`src/rtl/cl2_csr_reg_pkg.sv`:
```
// Machine-mode CSR register layouts and trap sequencer types shared by the
// CSR file, the trap controller and its interrupt synchroniser.
package cl2_csr_reg_pkg;

  typedef struct packed {
    logic       sd;
    logic [7:0] rsv_30_23;
    logic       tsr;
    logic       tw;
    logic       tvm;
    logic       mxr;
    logic       sum;
    logic       mprv;
    logic [1:0] xs;
    logic [1:0] fs;
    logic [1:0] mpp;
    logic [1:0] vs;
    logic       spp;
    logic       mpie;
    logic       ube;
    logic       spie;
    logic       rsv_4;
    logic       mie;
    logic       rsv_2;
    logic       sie;
    logic       rsv_0;
  } cl2_csr_mstatus_reg_t;

  typedef struct packed {
    logic [17:0] rsv_31_14;
    logic        lcofie;
    logic        rsv_12;
    logic        meie;
    logic [2:0]  rsv_10_8;
    logic        mtie;
    logic [2:0]  rsv_6_4;
    logic        msie;
    logic [2:0]  rsv_2_0;
  } cl2_csr_mie_reg_t;

  typedef struct packed {
    logic [17:0] rsv_31_14;
    logic        lcofip;
    logic        rsv_12;
    logic        meip;
    logic [2:0]  rsv_10_8;
    logic        mtip;
    logic [2:0]  rsv_6_4;
    logic        msip;
    logic [2:0]  rsv_2_0;
  } cl2_csr_mip_reg_t;

  typedef enum logic [1:0] {
    IDLE     = 2'd0,
    FLUSH    = 2'd1,
    UPDATE   = 2'd2,
    REDIRECT = 2'd3
  } cl2_trap_state_e;

  localparam logic [3:0] IRQ_MSI  = 4'd3;
  localparam logic [3:0] IRQ_MTI  = 4'd7;
  localparam logic [3:0] IRQ_MEI  = 4'd11;
  localparam logic [3:0] IRQ_LCOF = 4'd13;
  localparam logic [1:0] PRIV_M   = 2'b11;

endpackage

```
`src/rtl/cl2_trap_ctrl_irq_sync.sv`:
```
// Synchronises the raw machine interrupt lines into an mip image and picks
// the highest-priority enabled pending interrupt.
module cl2_irq_sync
  import cl2_csr_reg_pkg::*;
#(
  parameter int SyncStages = 1
) (
  input  logic             clk_i,
  input  logic             rst_i,
  input  logic             irq_meip_i,
  input  logic             irq_mtip_i,
  input  logic             irq_msip_i,
  input  logic             irq_lcofip_i,
  input  logic [3:0]       irq_en_i,      // {lcofie, meie, mtie, msie}
  input  logic             global_mie_i,
  output cl2_csr_mip_reg_t mip_o,
  output logic             irq_take_o,
  output logic [3:0]       irq_code_o
);

  logic [3:0] raw_s;
  logic [3:0] synced_s;
  logic [3:0] pend_en_s;

  assign raw_s = {irq_lcofip_i, irq_meip_i, irq_mtip_i, irq_msip_i};

  if (SyncStages == 0) begin : g_nosync
    assign synced_s = raw_s;
  end else begin : g_sync
    logic [SyncStages-1:0][3:0] sync_r;

    // Shift chain from raw lines into the mip image
    always_ff @(posedge clk_i) begin
      if (rst_i) begin
        sync_r <= '0;
      end else begin
        sync_r[0] <= raw_s;
        for (int i = 1; i < SyncStages; i++) begin
          sync_r[i] <= sync_r[i-1];
        end
      end
    end

    assign synced_s = sync_r[SyncStages-1];
  end

  assign pend_en_s = synced_s & irq_en_i;

  // Build mip image and apply fixed MEI > MSI > MTI > LCOF priority
  always_comb begin
    mip_o        = '0;
    mip_o.msip   = synced_s[0];
    mip_o.mtip   = synced_s[1];
    mip_o.meip   = synced_s[2];
    mip_o.lcofip = synced_s[3];
    irq_take_o   = global_mie_i & (|pend_en_s);
    if (pend_en_s[2]) begin
      irq_code_o = IRQ_MEI;
    end else if (pend_en_s[0]) begin
      irq_code_o = IRQ_MSI;
    end else if (pend_en_s[1]) begin
      irq_code_o = IRQ_MTI;
    end else begin
      irq_code_o = IRQ_LCOF;
    end
  end

endmodule

```
`src/rtl/cl2_trap_ctrl.sv`:
```
// Machine-mode trap sequencer: arbitrates exceptions, mret and interrupts,
// then runs flush -> CSR update -> fetch redirect.
module cl2_trap_ctrl
  import cl2_csr_reg_pkg::*;
#(
  parameter bit VectoredEn    = 1'b1,
  parameter int IrqSyncStages = 1
) (
  input  logic                 clk_i,
  input  logic                 rst_i,
  input  cl2_csr_mstatus_reg_t mstatus_i,
  input  cl2_csr_mie_reg_t     mie_i,
  input  logic [31:0]          mtvec_i,
  input  logic [31:0]          mepc_i,
  input  logic                 irq_meip_i,
  input  logic                 irq_mtip_i,
  input  logic                 irq_msip_i,
  input  logic                 irq_lcofip_i,
  input  logic                 exc_valid_i,
  input  logic [4:0]           exc_cause_i,
  input  logic [31:0]          exc_pc_i,
  input  logic [31:0]          exc_tval_i,
  input  logic                 mret_valid_i,
  input  logic [31:0]          next_pc_i,
  input  logic                 pipe_empty_i,
  output logic                 busy_o,
  output logic                 flush_o,
  output cl2_csr_mip_reg_t     mip_o,
  output logic                 csr_we_o,
  output cl2_csr_mstatus_reg_t mstatus_wdata_o,
  output logic [31:0]          mepc_wdata_o,
  output logic [31:0]          mcause_wdata_o,
  output logic [31:0]          mtval_wdata_o,
  output logic                 mepc_we_o,
  output logic                 mcause_we_o,
  output logic                 mtval_we_o,
  output logic                 redirect_valid_o,
  output logic [31:0]          redirect_pc_o,
  input  logic                 redirect_ready_i
);

  cl2_trap_state_e      state_r;
  logic                 is_mret_r;
  logic                 is_irq_r;
  logic [31:0]          cause_r;
  logic [31:0]          epc_r;
  logic [31:0]          tval_r;
  logic                 irq_take_s;
  logic [3:0]           irq_code_s;
  logic [31:0]          base_s;
  logic [31:0]          target_s;
  cl2_csr_mstatus_reg_t mstatus_next_s;

  cl2_irq_sync #(.SyncStages(IrqSyncStages)) u_irq_sync (
    .clk_i        (clk_i),
    .rst_i        (rst_i),
    .irq_meip_i   (irq_meip_i),
    .irq_mtip_i   (irq_mtip_i),
    .irq_msip_i   (irq_msip_i),
    .irq_lcofip_i (irq_lcofip_i),
    .irq_en_i     ({mie_i.lcofie, mie_i.meie, mie_i.mtie, mie_i.msie}),
    .global_mie_i (mstatus_i.mie),
    .mip_o        (mip_o),
    .irq_take_o   (irq_take_s),
    .irq_code_o   (irq_code_s)
  );

  assign base_s = {mtvec_i[31:2], 2'b00};

  // Next mstatus image and redirect target for the latched event
  always_comb begin
    mstatus_next_s     = mstatus_i;
    mstatus_next_s.mpp = PRIV_M;
    if (is_mret_r) begin
      mstatus_next_s.mie  = mstatus_i.mpie;
      mstatus_next_s.mpie = 1'b1;
    end else begin
      mstatus_next_s.mpie = mstatus_i.mie;
      mstatus_next_s.mie  = 1'b0;
    end
    if (is_mret_r) begin
      target_s = mepc_i;
    end else if (VectoredEn && (mtvec_i[1:0] == 2'b01) && is_irq_r) begin
      target_s = base_s + {26'd0, cause_r[3:0], 2'b00};
    end else begin
      target_s = base_s;
    end
  end

  // Sequencer with all outputs registered alongside the state
  always_ff @(posedge clk_i) begin
    if (rst_i) begin
      state_r          <= IDLE;
      is_mret_r        <= 1'b0;
      is_irq_r         <= 1'b0;
      cause_r          <= 32'd0;
      epc_r            <= 32'd0;
      tval_r           <= 32'd0;
      busy_o           <= 1'b0;
      flush_o          <= 1'b0;
      csr_we_o         <= 1'b0;
      mstatus_wdata_o  <= '0;
      mepc_wdata_o     <= 32'd0;
      mcause_wdata_o   <= 32'd0;
      mtval_wdata_o    <= 32'd0;
      mepc_we_o        <= 1'b0;
      mcause_we_o      <= 1'b0;
      mtval_we_o       <= 1'b0;
      redirect_valid_o <= 1'b0;
      redirect_pc_o    <= 32'd0;
    end else begin
      case (state_r)
        IDLE: begin
          if (exc_valid_i || mret_valid_i || irq_take_s) begin
            state_r <= FLUSH;
            busy_o  <= 1'b1;
            flush_o <= 1'b1;
          end else begin
            state_r <= IDLE;
          end
          if (exc_valid_i) begin
            is_mret_r <= 1'b0;
            is_irq_r  <= 1'b0;
            cause_r   <= {27'd0, exc_cause_i};
            epc_r     <= exc_pc_i;
            tval_r    <= exc_tval_i;
          end else if (mret_valid_i) begin
            is_mret_r <= 1'b1;
            is_irq_r  <= 1'b0;
          end else if (irq_take_s) begin
            is_mret_r <= 1'b0;
            is_irq_r  <= 1'b1;
            cause_r   <= {1'b1, 27'd0, irq_code_s};
            epc_r     <= next_pc_i;
            tval_r    <= 32'd0;
          end else begin
            is_mret_r <= is_mret_r;
          end
        end
        FLUSH: begin
          if (pipe_empty_i) begin
            state_r         <= UPDATE;
            flush_o         <= 1'b0;
            csr_we_o        <= 1'b1;
            mstatus_wdata_o <= mstatus_next_s;
            mepc_wdata_o    <= epc_r & 32'hFFFF_FFFC;
            mcause_wdata_o  <= cause_r;
            mtval_wdata_o   <= tval_r;
            mepc_we_o       <= ~is_mret_r;
            mcause_we_o     <= ~is_mret_r;
            mtval_we_o      <= ~is_mret_r;
          end else begin
            flush_o <= 1'b1;
          end
        end
        UPDATE: begin
          state_r          <= REDIRECT;
          csr_we_o         <= 1'b0;
          mepc_we_o        <= 1'b0;
          mcause_we_o      <= 1'b0;
          mtval_we_o       <= 1'b0;
          redirect_valid_o <= 1'b1;
          redirect_pc_o    <= target_s;
        end
        REDIRECT: begin
          if (redirect_ready_i) begin
            state_r          <= IDLE;
            redirect_valid_o <= 1'b0;
            busy_o           <= 1'b0;
          end else begin
            redirect_valid_o <= 1'b1;
          end
        end
        default: begin
          state_r          <= IDLE;
          busy_o           <= 1'b0;
          flush_o          <= 1'b0;
          csr_we_o         <= 1'b0;
          redirect_valid_o <= 1'b0;
        end
      endcase
    end
  end

endmodule

```
`config.mk`:
```
export PLATFORM = ihp-sg13g2
export DESIGN_NAME = cl2_trap_ctrl
export DESIGN_NICKNAME = d
export VERILOG_FILES = /design/src/rtl/cl2_csr_reg_pkg.sv /design/src/rtl/cl2_trap_ctrl_irq_sync.sv /design/src/rtl/cl2_trap_ctrl.sv
export SDC_FILE = /design/constraint.sdc
export NUM_CORES = 1
export LEC_CHECK = 0
export ABC_CLOCK_PERIOD_IN_PS = 1700
export BUFFER_PORTS_ARGS = -buffer_cell sg13g2_buf_2
export CORE_ASPECT_RATIO = 0.9
export CORE_MARGIN = 18
export CORE_UTILIZATION = 45
export CTS_CLUSTER_SIZE = 6
export DETAILED_ROUTE_END_ITERATION = 10
export HOLD_SLACK_MARGIN = 0.06
export PLACE_DENSITY_LB_ADDON = 0.25
export SYNTH_ARGS = -nofsm -noshare
export SYNTH_HDL_FRONTEND = slang
export SYNTH_HIERARCHICAL = 1
export SYNTH_SLANG_ARGS = --single-unit
export TNS_END_PERCENT = 10
```
`constraint.sdc`:
```
create_clock -name clk_i -period 1.7 [get_ports clk_i]
set_input_delay 0.34 -clock clk_i [delete_from_list [all_inputs] [get_ports clk_i]]
set_output_delay 0.34 -clock clk_i [all_outputs]
set_load 0.005 [all_outputs]
```
==> flow_metrics.env, run 1 <==
export IMPL_clk_path_buf_depth=3
export IMPL_multi_input_area_um2=7530
export IMPL_routed_wl_metal4_um=822
export IMPL_synth_area_um2=19400
export IMPL_worstReg2RegStart="cause_r[0]"
export IMPL_die_y_um=233
export IMPL_drtAntennaViolNets=0
export IMPL_fin_area_um2=26400
export IMPL_final_nets=2116
export IMPL_r2r_cells=8
export IMPL_ir_drop_v=0.0110
export IMPL_overflow=0
export IMPL_place_congestion=0.584
export IMPL_cp_max_fo=8
export IMPL_grt_max_degree=9
export IMPL_core_area_um2=42100
export IMPL_powerDensity_nw_per_um2=518
export IMPL_vias=9766
export IMPL_synth_cell_types=37
export IMPL_finalHoldViolCount=0
export IMPL_slew_viol_final=0
export IMPL_p_comb_share_pct=7.7
export IMPL_total_power_w=0.0137
export IMPL_rsz0062_at_grt="false"
export IMPL_num_antenna_cells=0
export IMPL_postCtsSetupBuffers=0
export IMPL_worst_pin_slew_ns=0.284
export IMPL_synth_area_top_cells="dfrbpq_1 54%, nand2_1 9.0%, a21oi_1 8.8%"
export IMPL_endpoint="redirect_pc_o[26]"
export IMPL_critPathRequiredTime_ns=1.86
export IMPL_synth_most_common_cell="nand2_1"
export IMPL_cp_startpoint="cause_r[0]"
export IMPL_drtIter0Drc=433
export IMPL_ys_ff_latch=212
export IMPL_clock_latency_ns=0.30
export IMPL_synth_ff_type="dfrbpq_1"
export IMPL_yosysTopAreaCell="dfrbpq_1"
export IMPL_end_kind="flop"
export IMPL_rr_endpoint="redirect_pc_o[26]"
export IMPL_first_pass_iters=4
export IMPL_route_detailed_drc=0
export IMPL_boundaryPins=438
export IMPL_final_seq_area_um2=10400
export IMPL_critPathLaunchType="flop"
export IMPL_arrival_ns=1.68
export IMPL_critical_path_class="reg -> reg"
export IMPL_die_width_um=255
export IMPL_cts_repair_resized=0
export IMPL_status="finished, final reports clean"
export IMPL_cts_buffers=45
export IMPL_switchingPower_w=0.00239
export IMPL_yosysTopAreaCellShare_pct=53.6
export IMPL_avgSynthCellArea_um2=15.9
export IMPL_hold_ws_ns=0.193
export IMPL_fin_crit_sh_pct=89.4
export IMPL_fin_crit_ns=1.52
export IMPL_cap_violations=0
export IMPL_wirelength_metal2_um=26800
export IMPL_nWellTaps=0
export IMPL_viasPerCell=5.19
export IMPL_fin_worst_skew_ns=0.0124
export IMPL_io_buffers=347
export IMPL_grt_pass1_vias=10200
export IMPL_wl_um=49200
export IMPL_switching_share_pct=17.5
export IMPL_grt_antenna_before_repair=0
export IMPL_numPlacedInstances=1830
export IMPL_gr_usage_all_layers_pct=10.6
export IMPL_r2r_setup_slack_ns=0.18
export IMPL_wire_per_inst_um=26.2
export IMPL_fp_dieArea_um2=59300
export IMPL_syn_to_final_growth_pct=36.0
export IMPL_layout_cells_non_filler=1880
export IMPL_internal_power_w=0.0113
export IMPL_slew_limit_headroom_pct=88.7
export IMPL_htreeDepth=3
export IMPL_clockPowerShare_pct=40.1
export IMPL_pwr_share_seq_pct=52.2
export IMPL_syn_inst=1222
export IMPL_grt_pass1_wl_um=73200
export IMPL_clock_sinks=212
export IMPL_hpwl_um=40200
export IMPL_hp_class="in -> reg"
export IMPL_cts_tree="done"
export IMPL_fillers=2243
export IMPL_root_buffer="buf_8"
export IMPL_max_freq_ghz=0.658
export IMPL_synth_warning_count=4
export IMPL_ys_seq_area_share_pct=53.6
export IMPL_synth_commonest_cells="241 x nand2_1, 212 x dfrbpq_1, 188 x a21oi_1"
export IMPL_clkTransAtPathRegs_ns=0.02
export IMPL_p_leak_nw=1130
export IMPL_drive_above_1_share_pct=23.9
export IMPL_placed_cell_area_um2=24300
export IMPL_drv_fanout=0
export IMPL_cts_hold_buffers=0
export IMPL_wl_metal3_um=21500
export IMPL_rows=51
export IMPL_start_util_pct=46.0
export IMPL_setup_viol=0
[critical path: stages, from the launching register on]
cell,delay [ns]
dfrbpq_1,0.24
a22oi_1,0.14
o21ai_1,0.19
a21oi_2,0.11
buf_2,0.12
buf_2,0.16
nor4_2,0.19
xnor2_1,0.10
a221oi_1,0.13
[cells by family (layout without fill, tap and decap cells)]
family	Yosys count	count (layout)	synth area share, %
flip-flops	212	212	53.6
XOR/XNOR	22	22	1.65
AND/OR/NAND/NOR	508	508	21.9
multiplexers	2	2	0.197
AO/OA/AOI/OAI	299	299	15.0
other	4	269	0.150
buffers and inverters	175	568	7.44
[cell usage in the layout (no fill, tap or decap), types with 11 or more instances in the layout]
master      n
buf_16     40
nor2b_1    42
tielo      56
buf_8      11
nand2_1   241
nor4_2     14
a22oi_1    40
dfrbpq_1  212
a21oi_1   188
xnor2_1    20
inv_1      16
o21ai_1    41
a21o_1     18
nor2_1    119
nand3_1    41
tiehi     213
buf_2     370
buf_1     126
[flip-flops by register name, summed over array words and instances (netlist names), 6 cells and up]
name / cells
mcause_wdata_o: 6
mstatus_wdata_o: 31
epc_r: 30
mtval_wdata_o: 32
tval_r: 32
cause_r: 6
redirect_pc_o: 32
mepc_wdata_o: 30
[worst min path at each step]
stage / startpoint / end / slack (ns) / cells after the start
CTS: irq_msip_i / u_irq_sync/g_sync.sync_r[0] / 0.16 / 2
floorplan: flush_o / flush_o / 0.27 / 2
detailed placement: flush_o / flush_o / 0.28 / 2
global route: irq_msip_i / u_irq_sync/g_sync.sync_r[0] / 0.16 / 2
global placement: flush_o / flush_o / 0.28 / 2
finish: irq_msip_i / u_irq_sync/g_sync.sync_r[0] / 0.19 / 2
[routing by layer]
metal / GRT usage, % / part of all wire (%)
Metal5: 0 / 0
Metal4: 0 / 1.7
Metal3: 16.8 / 44
Metal2: 26.8 / 55
[stage by stage]
step | setup slack [ns] | setup TNS, ns | util [%]
after floorplan | 0.151 | 0 | -
after global routing | 0.0667 | 0 | 62.6
final | 0.180 | 0 | 62.6
after CTS | 0.190 | 0 | 62.6
after detailed placement | -0.0303 | -0.0474 | 57.8
after global placement | 0.00891 | 0 | 57.8
[cell type report]
| cell class | count | share of cell area (%) |
|---|---|---|
| flip-flops and latches | 212 | 39.4 |
| tie cells | 269 | 7.40 |
| inverters | 16 | 0.330 |
| multi-input cells | 831 | 28.5 |
| clock buffers | 49 | 7.69 |
| repair buffers | 502 | 16.6 |
| clock inverters | 1 | 0.0413 |
[power groups by stage]
| stage | logic, W | registers, W | clock network, W |
|---|---|---|---|
| after floorplan | 0.000595 | 0.00716 | 0 |
| after global placement | 0.00101 | 0.00717 | 0 |
| after detailed placement | 0.00103 | 0.00718 | 0 |
| after CTS | 0.00103 | 0.00713 | 0.00553 |
| after global routing | 0.00117 | 0.00714 | 0.00574 |
| final | 0.00105 | 0.00713 | 0.00548 |
Power figures use the tool's default switching activity.
==> run 2, diff against run 1 <==
ABC_AREA = 1   (was not set)
ABC_CLOCK_PERIOD_IN_PS = 1600   (was 1700)
clock period = 1.6 ns   (was 1.7 ns; I/O delays follow)
==> run 2 against run 1 <==
The flow now finishes with violations (negative setup slack). Register-to-register slack got worse by 0.70 ns. Wire length fell by 7.0%. Power rose by 54%. Via count is 3.9% lower. Sequential cell count unchanged. Worst setup slack got worse by 0.70 ns. Count of clock-buffer cells in the layout did not move. First-iteration DRC count decreased by 8.3%. Die area decreased by 4.8%. Global-route usage shrank 0.39 points. Hold slack lost 0.018 ns. Critical path type unchanged. Highest routed layer is now Metal5.
==> flow_metrics.env, run 2 <==
export IMPL_status="finished, violations left"
export IMPL_violations="negative setup slack"
export IMPL_setup_slack_ns=-0.523
export IMPL_vias=9383
export IMPL_first_pass_iters=4
export IMPL_hpwl_um=37800
export IMPL_fin_crit_ns=2.12
export IMPL_synth_warning_count=4
export IMPL_drive_above_1_share_pct=24.9
export IMPL_nWellTaps=0
export IMPL_fin_area_um2=26100
export IMPL_hp_class="in -> reg"
export IMPL_num_antenna_cells=0
export IMPL_slew_limit_headroom_pct=82.4
export IMPL_syn_to_final_growth_pct=42.4
export IMPL_synth_area_top_cells="dfrbpq_1 57%, a21oi_1 11%, o21ai_1 8.4%"
export IMPL_synth_cell_types=26
export IMPL_rsz0062_at_grt="true"
export IMPL_cts_hold_buffers=0
export IMPL_final_seq_area_um2=10400
export IMPL_ir_drop_v=0.0130
export IMPL_fin_worst_skew_ns=0.00749
export IMPL_die_y_um=227
export IMPL_yosysTopAreaCellShare_pct=56.8
export IMPL_end_kind="flop"
export IMPL_overflow=0
export IMPL_powerDensity_nw_per_um2=809
export IMPL_critPathRequiredTime_ns=1.78
export IMPL_synth_most_common_cell="a21oi_1"
export IMPL_final_nets=2093
export IMPL_cts_tree="done"
export IMPL_route_detailed_drc=0
export IMPL_die_width_um=249
export IMPL_final_common_cell="buf_2"
export IMPL_clk_path_buf_depth=3
export IMPL_multi_input_area_um2=6150
export IMPL_finalHoldViolCount=0
export IMPL_cp_max_fo=4
export IMPL_cts_buffers=45
export IMPL_fillers=2092
export IMPL_synth_ff_type="dfrbpq_1"
export IMPL_gr_usage_all_layers_pct=10.2
export IMPL_drtAntennaViolNets=0
export IMPL_boundaryPins=438
export IMPL_grt_pass1_wl_um=67000
export IMPL_wire_per_inst_um=24.6
export IMPL_reg_top3="mtval_wdata_o (32), redirect_pc_o (32), tval_r (32)"
export IMPL_grt_antenna_before_repair=0
export IMPL_htreeDepth=3
export IMPL_start_util_pct=45.6
export IMPL_place_ws_ns=-0.730
export IMPL_use_metal2_pct=25.4
export IMPL_syn_inst=1150
export IMPL_synth_commonest_cells="227 x a21oi_1, 212 x dfrbpq_1, 170 x o21ai_1"
export IMPL_total_power_w=0.0211
export IMPL_core_area_um2=40100
export IMPL_slew_viol_final=0
export IMPL_fin_crit_sh_pct=133
export IMPL_viasPerCell=5.05
export IMPL_clock_latency_ns=0.30
export IMPL_critPathLaunchType="flop"
export IMPL_post_route_util_pct=65.0
export IMPL_mostFrequentLayoutCells="365 x buf_2, 226 x a21oi_1, 213 x tiehi"
export IMPL_critical_path_class="reg -> reg"
export IMPL_ys_ff_latch=212
export IMPL_max_freq_ghz=0.471
export IMPL_arrival_ns=2.30
export IMPL_place_congestion=0.557
export IMPL_grt_max_degree=9
export IMPL_yosysTopAreaCell="dfrbpq_1"
export IMPL_clkTransAtPathRegs_ns=0.03
export IMPL_p_leak_nw=1040
export IMPL_clock_sinks=212
export IMPL_drv_fanout=0
export IMPL_io_buffers=347
export IMPL_grt_pass1_vias=9585
export IMPL_setup_tns_ns=-7.48
export IMPL_wl_um=45700
export IMPL_cap_violations=0
export IMPL_root_buffer="buf_8"
export IMPL_ys_seq_area_share_pct=56.8
export IMPL_drtIter0Drc=397
export IMPL_busiest_layer="Metal2"
export IMPL_grtUsagemetal4_pct=0.124
export IMPL_avgSynthCellArea_um2=15.9
export IMPL_worst_pin_slew_ns=0.440
export IMPL_placed_cell_area_um2=23900
export IMPL_synth_area_um2=18300
export IMPL_metal3_usage_pct=16.4
export IMPL_setup_viol=20
export IMPL_fp_dieArea_um2=56500
export IMPL_rows=50
## run 2: cell type report
class,instances,area share [%]
flip-flops and latches,212,39.9
multi-input cells,660,23.6
tie cells,269,7.49
inverters,133,2.78
clock buffers,49,7.78
repair buffers,533,18.5
clock inverters,1,0.0418
## run 2: logic make-up after synthesis
family,share of synthesized area (%)
flip-flops,56.8
other,0.159
buffers and inverters,9.63
XOR/XNOR,1.43
AND/OR/NAND/NOR,8.92
AO/OA/AOI/OAI,23.1
## run 2: timing repair
action | CTS | global route
endpoints found under the hold margin | 0 | 0
setup buffers | 0 | 10
endpoints found under the setup margin | 18 | 24
gates resized for setup | 3 | 8
## run 2: path summary, 6_finish.rpt
check                from                          end  slack (ns)  cells past startpoint
min reg2reg     epc_r[25]             mepc_wdata_o[25]        0.28                      2
max reg2reg    cause_r[0]            redirect_pc_o[31]       -0.52                     19
max            cause_r[0]            redirect_pc_o[31]       -0.52                     19
min          irq_lcofip_i  u_irq_sync/g_sync.sync_r[3]        0.17                      2
## run 2: critical path: stages (launching register included)
cell and delay, ns:
dfrbpq_2 0.19, nand2_2 0.05, o21ai_1 0.14, nand2_2 0.07
nand3_1 0.07, nand4_1 0.15, nor3_2 0.12, nand4_1 0.18
nor3_2 0.11, nand4_1 0.10, buf_2 0.11, nor3_2 0.09
nand3_1 0.09, buf_4 0.10, nor3_2 0.12, nand2_1 0.08
nand2_1 0.04, nand3_1 0.08, nand2_2 0.05, a21oi_2 0.05
## run 2: report_power, final
| part | switching, W | internal [W] |
|---|---|---|
| sequential | 0.000686 | 0.00977 |
| clock | 0.00176 | 0.00403 |
| combinational | 0.00272 | 0.00213 |
| total | 0.00517 | 0.0159 |
## run 2: through the flow
| step | hold slack (ns) | std cells |
|---|---|---|
| CTS | 0.146 | 1847 |
| detailed placement | 0.276 | 1797 |
| global placement | 0.272 | 1797 |
| finish | 0.175 | 1857 |
| global route | 0.139 | 1857 |
| floorplan | 0.264 | 1415 |
## run 2: metal layers
metal | vias up | wire length [µm]
Metal2 | 4152 | 24800
Metal5 | - | 2
Metal4 | 2 | 977
Metal3 | 140 | 19900
Metal1 | 5089 | -
